File: config.mk
export PLATFORM = ihp-sg13g2
export DESIGN_NAME = fixed_point_divider
export DESIGN_NICKNAME = d
export VERILOG_FILES = /design/src/rtl/fixed_point_divider.sv
export SDC_FILE = /design/constraint.sdc
export NUM_CORES = 1
export LEC_CHECK = 0
export ABC_AREA = 1
export BUFFER_PORTS_ARGS = -buffer_cell sg13g2_buf_4
export CAP_MARGIN = 25
export CORE_ASPECT_RATIO = 2
export CORE_MARGIN = 20
export CORE_UTILIZATION = 60
export CTS_CLUSTER_SIZE = 4
export DETAILED_ROUTE_END_ITERATION = 10
export PLACE_DENSITY = 0.82
export SLEW_MARGIN = 20
export SYNTH_ARGS = -nofsm -noshare
export SYNTH_HDL_FRONTEND = slang
export SYNTH_SLANG_ARGS = --single-unit
File: constraint.sdc
create_clock -name clk -period 4 [get_ports clk]
set_clock_uncertainty 0.1 [all_clocks]
set_input_delay 0.8 -clock clk [delete_from_list [all_inputs] [get_ports clk]]
set_output_delay 0.8 -clock clk [all_outputs]
set_load 0.01 [all_outputs]
File: src/rtl/fixed_point_divider.sv
// Sequential signed Qm.n fixed-point divider.
// Radix-2 restoring division on magnitudes, saturating on overflow and divide-by-zero.
module fixed_point_divider #(
    parameter  int M = 7,
    parameter  int Q = 8,
    localparam int W = M + Q + 1
) (
    input  logic         clk,
    input  logic         rst,
    input  logic         in_valid,
    output logic         in_ready,
    input  logic [W-1:0] in_dividend,
    input  logic [W-1:0] in_divisor,
    output logic         out_valid,
    input  logic         out_ready,
    output logic [W-1:0] out_quotient,
    output logic         out_overflow,
    output logic         out_div_zero
);

    localparam int N  = W + Q;
    localparam int CW = $clog2(N);

    localparam logic [W-1:0] POS_MAX = {1'b0, {(W-1){1'b1}}};
    localparam logic [W-1:0] NEG_MIN = {1'b1, {(W-1){1'b0}}};

    typedef enum logic [1:0] {IDLE, DIVIDE, DONE} state_t;

    state_t        state;
    state_t        state_nx;
    logic [CW-1:0] cnt;
    logic [N-1:0]  dvd;
    logic [N-1:0]  quo;
    logic [W:0]    rem;
    logic [W-1:0]  dsr;
    logic          neg;

    logic [W-1:0]  a_mag;
    logic [W-1:0]  b_mag;
    logic          b_zero;
    logic          last;
    logic [W:0]    rem_sh;
    logic          ge;
    logic [W:0]    rem_nx;
    logic [N-1:0]  quo_nx;
    logic [W-1:0]  q_res;
    logic          q_ovf;

    // Operand magnitudes and one restoring-division step.
    always_comb begin
        a_mag  = in_dividend[W-1] ? (~in_dividend + 1'b1) : in_dividend;
        b_mag  = in_divisor[W-1] ? (~in_divisor + 1'b1) : in_divisor;
        b_zero = (in_divisor == '0);
        last   = (cnt == CW'(N - 1));
        rem_sh = {rem[W-1:0], dvd[N-1]};
        ge     = (rem_sh >= {1'b0, dsr});
        rem_nx = ge ? (rem_sh - {1'b0, dsr}) : rem_sh;
        quo_nx = {quo[N-2:0], ge};
    end

    // Sign application and saturation of the final quotient.
    always_comb begin
        q_res = '0;
        q_ovf = 1'b0;
        if (!neg) begin
            if (quo_nx > N'(POS_MAX)) begin
                q_res = POS_MAX;
                q_ovf = 1'b1;
            end else begin
                q_res = quo_nx[W-1:0];
            end
        end else begin
            if (quo_nx > N'(NEG_MIN)) begin
                q_res = NEG_MIN;
                q_ovf = 1'b1;
            end else begin
                q_res = ~quo_nx[W-1:0] + 1'b1;
            end
        end
    end

    // State register.
    always_ff @(posedge clk) begin
        if (rst) state <= IDLE;
        else     state <= state_nx;
    end

    // Next-state logic.
    always_comb begin
        state_nx = state;
        unique case (state)
            IDLE:    if (in_valid) state_nx = b_zero ? DONE : DIVIDE;
            DIVIDE:  if (last) state_nx = DONE;
            DONE:    if (out_ready) state_nx = IDLE;
            default: state_nx = IDLE;
        endcase
    end

    // Handshake outputs decoded from state.
    always_comb begin
        in_ready  = (state == IDLE);
        out_valid = (state == DONE);
    end

    // Datapath: operand capture, iteration and result registration.
    always_ff @(posedge clk) begin
        if (rst) begin
            cnt          <= '0;
            dvd          <= '0;
            quo          <= '0;
            rem          <= '0;
            dsr          <= '0;
            neg          <= 1'b0;
            out_quotient <= '0;
            out_overflow <= 1'b0;
            out_div_zero <= 1'b0;
        end else begin
            unique case (state)
                IDLE: begin
                    if (in_valid) begin
                        neg <= in_dividend[W-1] ^ in_divisor[W-1];
                        dsr <= b_mag;
                        dvd <= {a_mag, {Q{1'b0}}};
                        rem <= '0;
                        quo <= '0;
                        cnt <= '0;
                        if (b_zero) begin
                            out_quotient <= in_dividend[W-1] ? NEG_MIN : POS_MAX;
                            out_div_zero <= 1'b1;
                            out_overflow <= 1'b0;
                        end
                    end
                end
                DIVIDE: begin
                    rem <= rem_nx;
                    quo <= quo_nx;
                    dvd <= dvd << 1;
                    cnt <= cnt + 1'b1;
                    if (last) begin
                        out_quotient <= q_res;
                        out_overflow <= q_ovf;
                        out_div_zero <= 1'b0;
                    end
                end
                DONE: begin
                    if (out_ready) begin
                        out_overflow <= 1'b0;
                        out_div_zero <= 1'b0;
                    end
                end
                default: ;
            endcase
        end
    end

endmodule

# Yosys cells after proc, flatten, opt, wreduce, memory -nomap -nowiden
# Index checks and enable logic that the tools add are counted.
[word_totals]
ff_bits = 105
inputBits = 36
out_inout_bits = 20
elab_cells = 74
[op_classes]
n_addsub = 5
n_lt_le_gt_ge = 3
eq_ne = 7
muxes = 36
bitwise = 4
n_reduce_logical = 9
[op_table]
columns = ["operator", "count"]
rows = [
  ["two-way mux 16 bit", 11],
  ["one-hot mux 16 bit (2 select lines)", 2],
  ["adder 16 x 1 -> 16 bit, second input constant", 3],
  ["NOT 16 bit", 3],
  ["one-hot mux 24 bit (2 select lines)", 1],
  ["one-hot mux 23 bit (2 select lines)", 1],
  ["greater-than comparator 24 x 15 -> 1 bit, second input constant", 1],
  ["greater-than comparator 24 x 16 -> 1 bit, second input constant", 1],
  ["two-way mux 24 bit", 1],
  ["two-way mux 23 bit", 1],
  [">= comparator 17 x 16 -> 1 bit", 1],
  ["logical NOT 16 bit", 1],
  ["subtractor 16 bit", 1],
  ["two-way mux 1 bit", 10],
  ["one-hot mux 5 bit (2 select lines)", 1],
  ["two-way mux 2 bit", 4],
  ["one-hot mux 1 bit (3 select lines)", 2],
  ["one-hot mux 2 bit (3 select lines)", 1],
  ["adder 5 x 1 -> 5 bit, second input constant", 1],
  ["== test 5 bit, second input constant", 1],
  ["two-way mux 5 bit", 1],
  ["AND reduction 5 bit", 1],
  ["!= test 2 x 1 -> 1 bit, second input constant", 2],
  ["!= test 2 bit, second input constant", 2],
  ["other kinds (9)", 10],
]

# Depth between registers and ports, before layout
# Gate-level depths: netlist (run 1).
[logic_depth]
word_depth = 7
depth_mapped = 31
mapped_depth_nobuf = 30

# Worst setup path before layout (run 1)
# Ideal clock, no wire load.
[synth_path]
path_type = "register to register"
from = "register dsr[0]"
to = "register out_quotient[7]"
setup_time_ns = 0.126
arrival_ns = 2.678
required_ns = 3.774
path_slack_ns = 1.096
stages_incl_launch_ff = 32
n_path_buf = 1
synth_period_minus_slack_ns = 2.904
path_cell_list = "dfrbpq_1 -> inv_4 -> nor2_2 -> o21ai_1 -> nand2_2 -> nand2_2 -> nand2_2 -> nand3_1 -> nand3_1 -> nand2_2 -> nand3_1 -> nand2_2 -> nand3_1 -> nand2_2 -> nand2_2 -> nand2_2 -> nand2_2 -> nand2_2 -> nand2_2 -> nand4_1 -> nor3_2 -> nand4_1 -> nor3_2 -> nand3_1 -> nor3_2 -> nand3_1 -> nand2_2 -> buf_8 -> nand3_1 -> nand2_1 -> nand2_2 -> a21oi_2"
[synth_via]
elab_chain_cells = 7
elab_cells_between_ends = 10
classes_between = "1 x add/sub; 3 x order compare; 5 x mux; 1 x bitwise"
[synth_rtl]
columns = ["item", "line", "source"]
rows = [
  ["start: declaration", "35", "logic [W-1:0] dsr;"],
  ["start signal: assignment", "122", "dsr <= b_mag;"],
  [">= comparator 17 x 16 -> 1 bit *", "56", "ge = (rem_sh >= {1'b0, dsr});"],
  ["NOT 16 bit", "77", "q_res = ~quo_nx[W-1:0] + 1'b1;"],
  ["adder 16 x 1 -> 16 bit", "77", ""],
  ["two-way mux 16 bit", "73", "if (quo_nx > N'(NEG_MIN)) begin"],
  ["two-way mux 16 bit *", "65", "if (!neg) begin"],
  ["two-way mux 16 bit *", "139", "if (last) begin"],
  ["one-hot mux 16 bit (2 select lines) *", "118", "unique case (state)"],
  ["end signal: assignment", "128", "out_quotient <= in_dividend[W-1] ? NEG_MIN : POS_MAX;"],
  ["end signal: assignment", "140", "out_quotient <= q_res;"],
  ["end: declaration", "16", "output logic [W-1:0] out_quotient,"],
]
# Every way passes the cells marked *; elsewhere a longest branch is shown, timed or not. The select of a mux whose other input is x is not followed.
# A chain may end at the register's enable or synchronous reset.

# Final worst setup path (run 1)
[layout_path]
from = "register dsr[0]"
to = "register out_quotient[6]"
# The elaborated chain is that of the path after synthesis.

==> results.toml, run 1 <==
[outcome]
run_status = "finished, violations left"
failing_checks = "max-fanout violations"

[power_and_ir_drop]
sequentialPowerShare = 0.370
p_comb_frac = 0.445
power_per_cell_area_nw_per_um2 = 379.4
power_frac_clock = 0.185
cellInternalPower_mw = 3.132
static-leakage-power_nw = 344.1
irDropWorstVdd_mv = 7.128
power.net_switching_mw = 1.831
sw_frac_of_total = 0.3689

[floorplanning]
floorplan.initialDensity = 0.6122
die_h_um = 228.6
fp.coreArea_sq_um = 17430
boundaryPins = 56
floorplan.die_area_sq_um = 30700
well_tap_count = 0
die_width_um = 134.3
rows = 49

[timing]
fanout_violations = 1
max_slew.worst_pin.slew_ns = 0.3547
min_period_ns = 3.595
relSlewSlack = 0.8586
max_freq_mhz = 278.2
setup-violations-final = 0
hold_viol_final = 0
slew_viol_final = 0
layout_worst_path_cycle_share = 0.8988
rsz_0062_raised_after_global_routing = "false"
fin_worst_hold_slack_ns = 0.2087
fin_tns_setup_ns = 0

[grt]
number_of_antenna_violations_at_the_first_check_in_global_routing = 0
grt.overflow.total = 0
groute.usage.overall = 0.1015
grt_pass1_wl_mm = 34.86
grt_max_degree = 17
first_global_vias = 5332

[logic_synthesis]
synth_area_leader_cell = "sg13g2_dfrbpq_1"
top_area_cell_type_share_of_the_netlist_area = 0.4454
synth_most_common_cell = "sg13g2_nand2_1"
yosysSeqAreaShare = 0.4454
netlist_top_cells_count = "sg13g2_nand2_1, sg13g2_a21oi_1, sg13g2_dfrbpq_1, sg13g2_nor2_1, sg13g2_o21ai_1"
postSynthRegisterBits = 97
cell_count_after_synthesis = 754
post_synth.cell_area_avg_sq_um = 14.15
synthesis.area_sq_um = 10670
ys_dominant_reg_cell = "sg13g2_dfrbpq_1"
post_synth_main_area_contributors = "sg13g2_dfrbpq_1, sg13g2_a21oi_1, sg13g2_nand2_1"
ys_types = 29
yosys_warnings = 1

[worst_setup_path]
crit_path_frequent_cell = "sg13g2_nand2_2"
startpoint_type = "flip-flop"
critical-path-slowest-cell = "sg13g2_nand4_1"
worst-setup-path-type = "flip-flop to flip-flop"
worstSetupEndpointType = "flip-flop"
critical_path.max_fanout = 8
worst_stage_delay_on_the_critical_path_ns = 0.27
required_ns = 4.07
worstPathArrival_ns = 3.67
timing.reg2reg.worst_path_depth = 31

[final_layout]
multi_input_area_sq_um = 5256
syn2layout_area_growth_pct = 22.60
post-route-util = 0.7506
layout-drive-gt1-share = 0.1144
insertedDiodeCount = 0
fillers = 826
seq_area_sq_um = 4752
design.final.nets = 976
layout.cell_area.non_filler_sq_um = 13080

[clock_tree]
cts_root_buf = "sg13g2_buf_8"
cts_resized = 0
ctsHtreeMaxLevel = 4
cts.hold.buffers_added = 0
worst_skew_pair.late_latency_ns = 0.30
cts-root-to-sink-buffers = 2
cts-buffers-inserted = 17
tritoncts = "built"
tritoncts_num_sinks = 97
clk_pin_slew_worst_paths_ns = 0.03
post-cts-setup-buffer-count = 0

[placed_design]
number_of_buffers_added_on_ports = 55
detailed_place.area_sq_um = 12250
gpl.final_weighted_congestion = 0.5069
hpwl_mm = 17.66

[routing]
postRouteAntennaNets = 0
routed_wl_mm = 22.02
mean_number_of_vias_per_cell = 5.988
drt-wirelength-per-cell_um = 23.10
first_drt_iteration_drcs = 369
drt_first_pass_iters = 5
detailroute.via_count = 5707
drc_errors = 0

[job]
max_cap_viol_count = 0

[worst_hold_path]
worstHoldPathCells = 2
holdCritPathClass = "flip-flop to flip-flop"
==> cell usage in the layout (no fill, tap or decap), types with 37 or more instances in the layout <==
| cell type | instances |
|---|---|
| sg13g2_dfrbpq_1 | 97 |
| sg13g2_buf_4 | 55 |
| sg13g2_nor2_1 | 66 |
| sg13g2_xnor2_1 | 37 |
| sg13g2_inv_1 | 66 |
| sg13g2_o21ai_1 | 64 |
| sg13g2_tiehi | 97 |
| sg13g2_buf_1 | 61 |
| sg13g2_a21oi_1 | 105 |
| sg13g2_nand2_1 | 118 |
==> through the flow <==
| step | cells | worst slack [ns] | power, mW |
|---|---|---|---|
| after global placement | 921 | 0.7213 | 3.931 |
| final | 953 | 0.4049 | 4.963 |
| after CTS | 953 | 0.4721 | 4.949 |
| after detailed placement | 921 | 0.5158 | 4.000 |
| after global routing | 953 | 0.03110 | 5.264 |
| after floorplan | 850 | 1.096 | 3.401 |
==> path summary, 6_finish.rpt <==
kind | start | to | slack [ns]
worst min-delay path | dvd[20]$_SDFFE_PP0P_ | dvd[20]$_SDFFE_PP0P_ | 0.21
worst max register to register | dsr[0]$_SDFFE_PP0P_ | out_quotient[6]$_SDFFE_PP0P_ | 0.40
worst max-delay path | dsr[0]$_SDFFE_PP0P_ | out_quotient[6]$_SDFFE_PP0P_ | 0.40
worst min register to register | dvd[20]$_SDFFE_PP0P_ | dvd[20]$_SDFFE_PP0P_ | 0.21
==> flip-flops by register name, summed over array words and instances (netlist names) <==
register / cells
cnt: 5
dsr: 16
dvd: 16
neg: 1
out_div_zero: 1
out_overflow: 1
out_quotient: 16
quo: 23
rem: 16
state: 2
==> logic make-up (layout without fill, tap and decap cells) <==
logic type,after synthesis,in the layout,synth area share
AND/OR/NAND/NOR,285,285,0.2187
flip-flops,97,97,0.4454
XOR/XNOR,55,55,0.07484
AO/OA/AOI/OAI,218,218,0.1991
other,1,97,0.0006803
buffers and inverters,98,201,0.06123
==> power by group through the flow <==
| stage | clock, mW | sequential, mW | combinational, mW |
|---|---|---|---|
| 2_1_floorplan | 0 | 1.81 | 1.59 |
| 3_3_place_gp | 0 | 1.84 | 2.09 |
| 3_5_place_dp | 0 | 1.85 | 2.15 |
| 4_1_cts | 0.926 | 1.84 | 2.19 |
| 5_1_grt | 0.963 | 1.86 | 2.44 |
| 6_report | 0.917 | 1.84 | 2.21 |
==> final cells by class <==
| class | instances | area share |
|---|---|---|
| clock inverter | 15 | 0.006242 |
| clock buffer | 17 | 0.05729 |
| tie | 97 | 0.05382 |
| inverter | 53 | 0.02261 |
| sequential | 97 | 0.3633 |
| timing repair buffer | 116 | 0.09488 |
| multi-input combinational | 558 | 0.4019 |
==> critical path: cells and delay by family (launching register included) <==
family | cells | cell delay, ns
simple gates | 27 | 2.72
flops | 1 | 0.23
buf+inv | 2 | 0.23
compound gates | 2 | 0.20
==> routing by layer <==
layer	routed length, um	GRT usage
Metal2	12980	0.3111
Metal3	7264	0.1142
Metal4	1745	0.006615
Metal5	23	0
Power figures use the tool's default switching activity.
==> inputs of run 2 (changes only) <==
- CORE_ASPECT_RATIO: 2 -> 1.2
==> run 2 against run 1 <==
  * The flow still finishes with violations (max-fanout violations)
  * Clock power is essentially flat
  * First-iteration DRC count grew 9.2%
  * Power grew 0.44%
  * Non-clock buffer count shrank 3
  * Hold slack lost 0.0061 ns
  * Routed wire length shrank 6.7%
  * Maximum frequency grew 1.8%
  * Global-route usage shrank 0.69 points
  * Utilization grew 1.8 points
  * Cell area shrank 0.14%
  * Critical path depth grew 1
  * Critical endpoint is now out_quotient[13]$_SDFFE_PP0P_
  * Largest power group unchanged
  * Highest routed layer unchanged
==> results.toml, run 2 (synthesis results as in run 1) <==
[final_layout]
syn2layout_area_growth_pct = 22.43
final_common_cell = "sg13g2_nand2_1"
design.final.nets = 973
post-route-util = 0.7690
layout-drive-gt1-share = 0.1168
insertedDiodeCount = 0
layout.cells.most_common_list = "sg13g2_nand2_1, sg13g2_a21oi_1, sg13g2_dfrbpq_1, sg13g2_tiehi"
largest-register = "quo"
largest_register_ff_count = 23

[routing]
drt_first_pass_iters = 5
drt-wirelength-per-cell_um = 21.61
detailroute.via_count = 5564
routed-wl-metal3_mm = 7.446
mean_number_of_vias_per_cell = 5.857
first_drt_iteration_drcs = 403
drc_errors = 0
metal4_wirelength_from_detailed_routing_mm = 1.151
routed_wl_mm = 20.53
postRouteAntennaNets = 0
wl_metal2_mm = 11.91

[floorplanning]
floorplan.die_area_sq_um = 30090
boundaryPins = 56
floorplan.initialDensity = 0.6281
die_h_um = 186.1
die_width_um = 161.7
fp.coreArea_sq_um = 16980
rows = 37
well_tap_count = 0

[timing]
fin_tns_setup_ns = 0
max_slew.worst_pin.slew_ns = 0.3202
layout_worst_path_cycle_share = 0.8825
max_freq_mhz = 283.3
hold_viol_final = 0
slew_viol_final = 0
relSlewSlack = 0.8723
fanout_violations = 1
min_period_ns = 3.530
setup-violations-final = 0
rsz_0062_raised_after_global_routing = "false"

[placed_design]
number_of_buffers_added_on_ports = 55
hpwl_mm = 15.99
gpl.final_weighted_congestion = 0.5055

[worst_setup_path]
worstSetupEndpointType = "flip-flop"
worstSetupPathDepth = 32
timing.critical_path.buf_inv = 3
crit_path_frequent_cell = "sg13g2_nand2_2"
critical_path.max_fanout = 8
startpoint_type = "flip-flop"
timing.reg2reg.worst_path_depth = 32
required_ns = 4.06
worstPathArrival_ns = 3.59
worst-setup-path-type = "flip-flop to flip-flop"
critical-path-slowest-cell = "sg13g2_nand4_1"
critical_path.top_delay_family = "simple AND/OR/NAND/NOR gates"
worst_stage_delay_on_the_critical_path_ns = 0.23

[grt]
grt.overflow.total = 0
grt_pass1_wl_mm = 33.11
grt_use_metal3 = 0.1203
grt_use_metal4 = 0.003075
groute.usage.overall = 0.09468
grtUsagemetal2 = 0.2761
grt-busiest-layer = "Metal2"
grt_max_degree = 17
first_global_vias = 5312
number_of_antenna_violations_at_the_first_check_in_global_routing = 0

[clock_tree]
ctsHtreeMaxLevel = 4
clk_pin_slew_worst_paths_ns = 0.03
worst_skew_pair.late_latency_ns = 0.30
tritoncts = "built"
tritoncts_num_sinks = 97
cts_root_buf = "sg13g2_buf_8"
cts-root-to-sink-buffers = 2
cts-buffers-inserted = 17
cts_resized = 0
cts.hold.buffers_added = 0
post-cts-setup-buffer-count = 0

[power_and_ir_drop]
power_per_cell_area_nw_per_um2 = 381.6
power.net_switching_mw = 1.821
static-leakage-power_nw = 330.5
p_comb_frac = 0.449
irDropWorstVdd_mv = 8.124
cellInternalPower_mw = 3.163
sequentialPowerShare = 0.367
power_frac_clock = 0.183
sw_frac_of_total = 0.3653

[job]
max_cap_viol_count = 0

[worst_hold_path]
worstHoldPathCells = 2
holdCritPathClass = "flip-flop to flip-flop"

[outcome]
run_status = "finished, violations left"
failing_checks = "max-fanout violations"
[run 2: power by group through the flow]
stage	registers [mW]	clock network (mW)	logic [mW]
CTS	1.83	0.925	2.15
floorplan	1.81	0	1.59
global route	1.85	0.963	2.45
detailed placement	1.84	0	2.11
finish	1.83	0.914	2.24
global placement	1.83	0	2.03
[run 2: cell type report]
cell class / count / area (sq um)
inverter: 53 / 295.7
clock inverter: 15 / 81.65
multi-input combinational: 558 / 5256
clock buffer: 17 / 749.3
timing repair buffer: 113 / 1223
fill: 730 / 3923
tie: 97 / 704.0
sequential: 97 / 4752
[run 2: stage by stage]
step,hold WS (ns),total power [mW],cell area [sq um],worst slack [ns],cells
after floorplan,0.1743,3.401,11370,1.096,850
after global placement,0.1855,3.865,12200,0.6774,914
after detailed placement,0.1964,3.954,12200,0.3944,914
after CTS,0.2040,4.906,13030,0.2918,946
after global routing,0.2234,5.265,13060,0.09146,950
final,0.2026,4.985,13060,0.4698,950
[run 2: tightest hold or removal path, delay by kind of cell (launching register included)]
| kind | cells | cell delay [ns] |
|---|---|---|
| and+or+nand+nor | 1 | 0.04 |
| AOI/OAI and AO/OA | 1 | 0.05 |
| DFF | 1 | 0.17 |
[run 2: path summary, 6_finish.rpt]
kind                              endpoint           startpoint  slack (ns)
min reg2reg            cnt[4]$_SDFFE_PP0P_  cnt[4]$_SDFFE_PP0P_        0.20
max          out_quotient[13]$_SDFFE_PP0P_  dsr[0]$_SDFFE_PP0P_        0.47
max reg2reg  out_quotient[13]$_SDFFE_PP0P_  dsr[0]$_SDFFE_PP0P_        0.47
min                    cnt[4]$_SDFFE_PP0P_  cnt[4]$_SDFFE_PP0P_        0.20
[run 2: layer usage]
layer	vias to the layer above	part of all wire
Metal3	201	0.36
Metal2	2486	0.58
Metal5	-	0.0010
Metal4	3	0.056
Metal1	2874	-
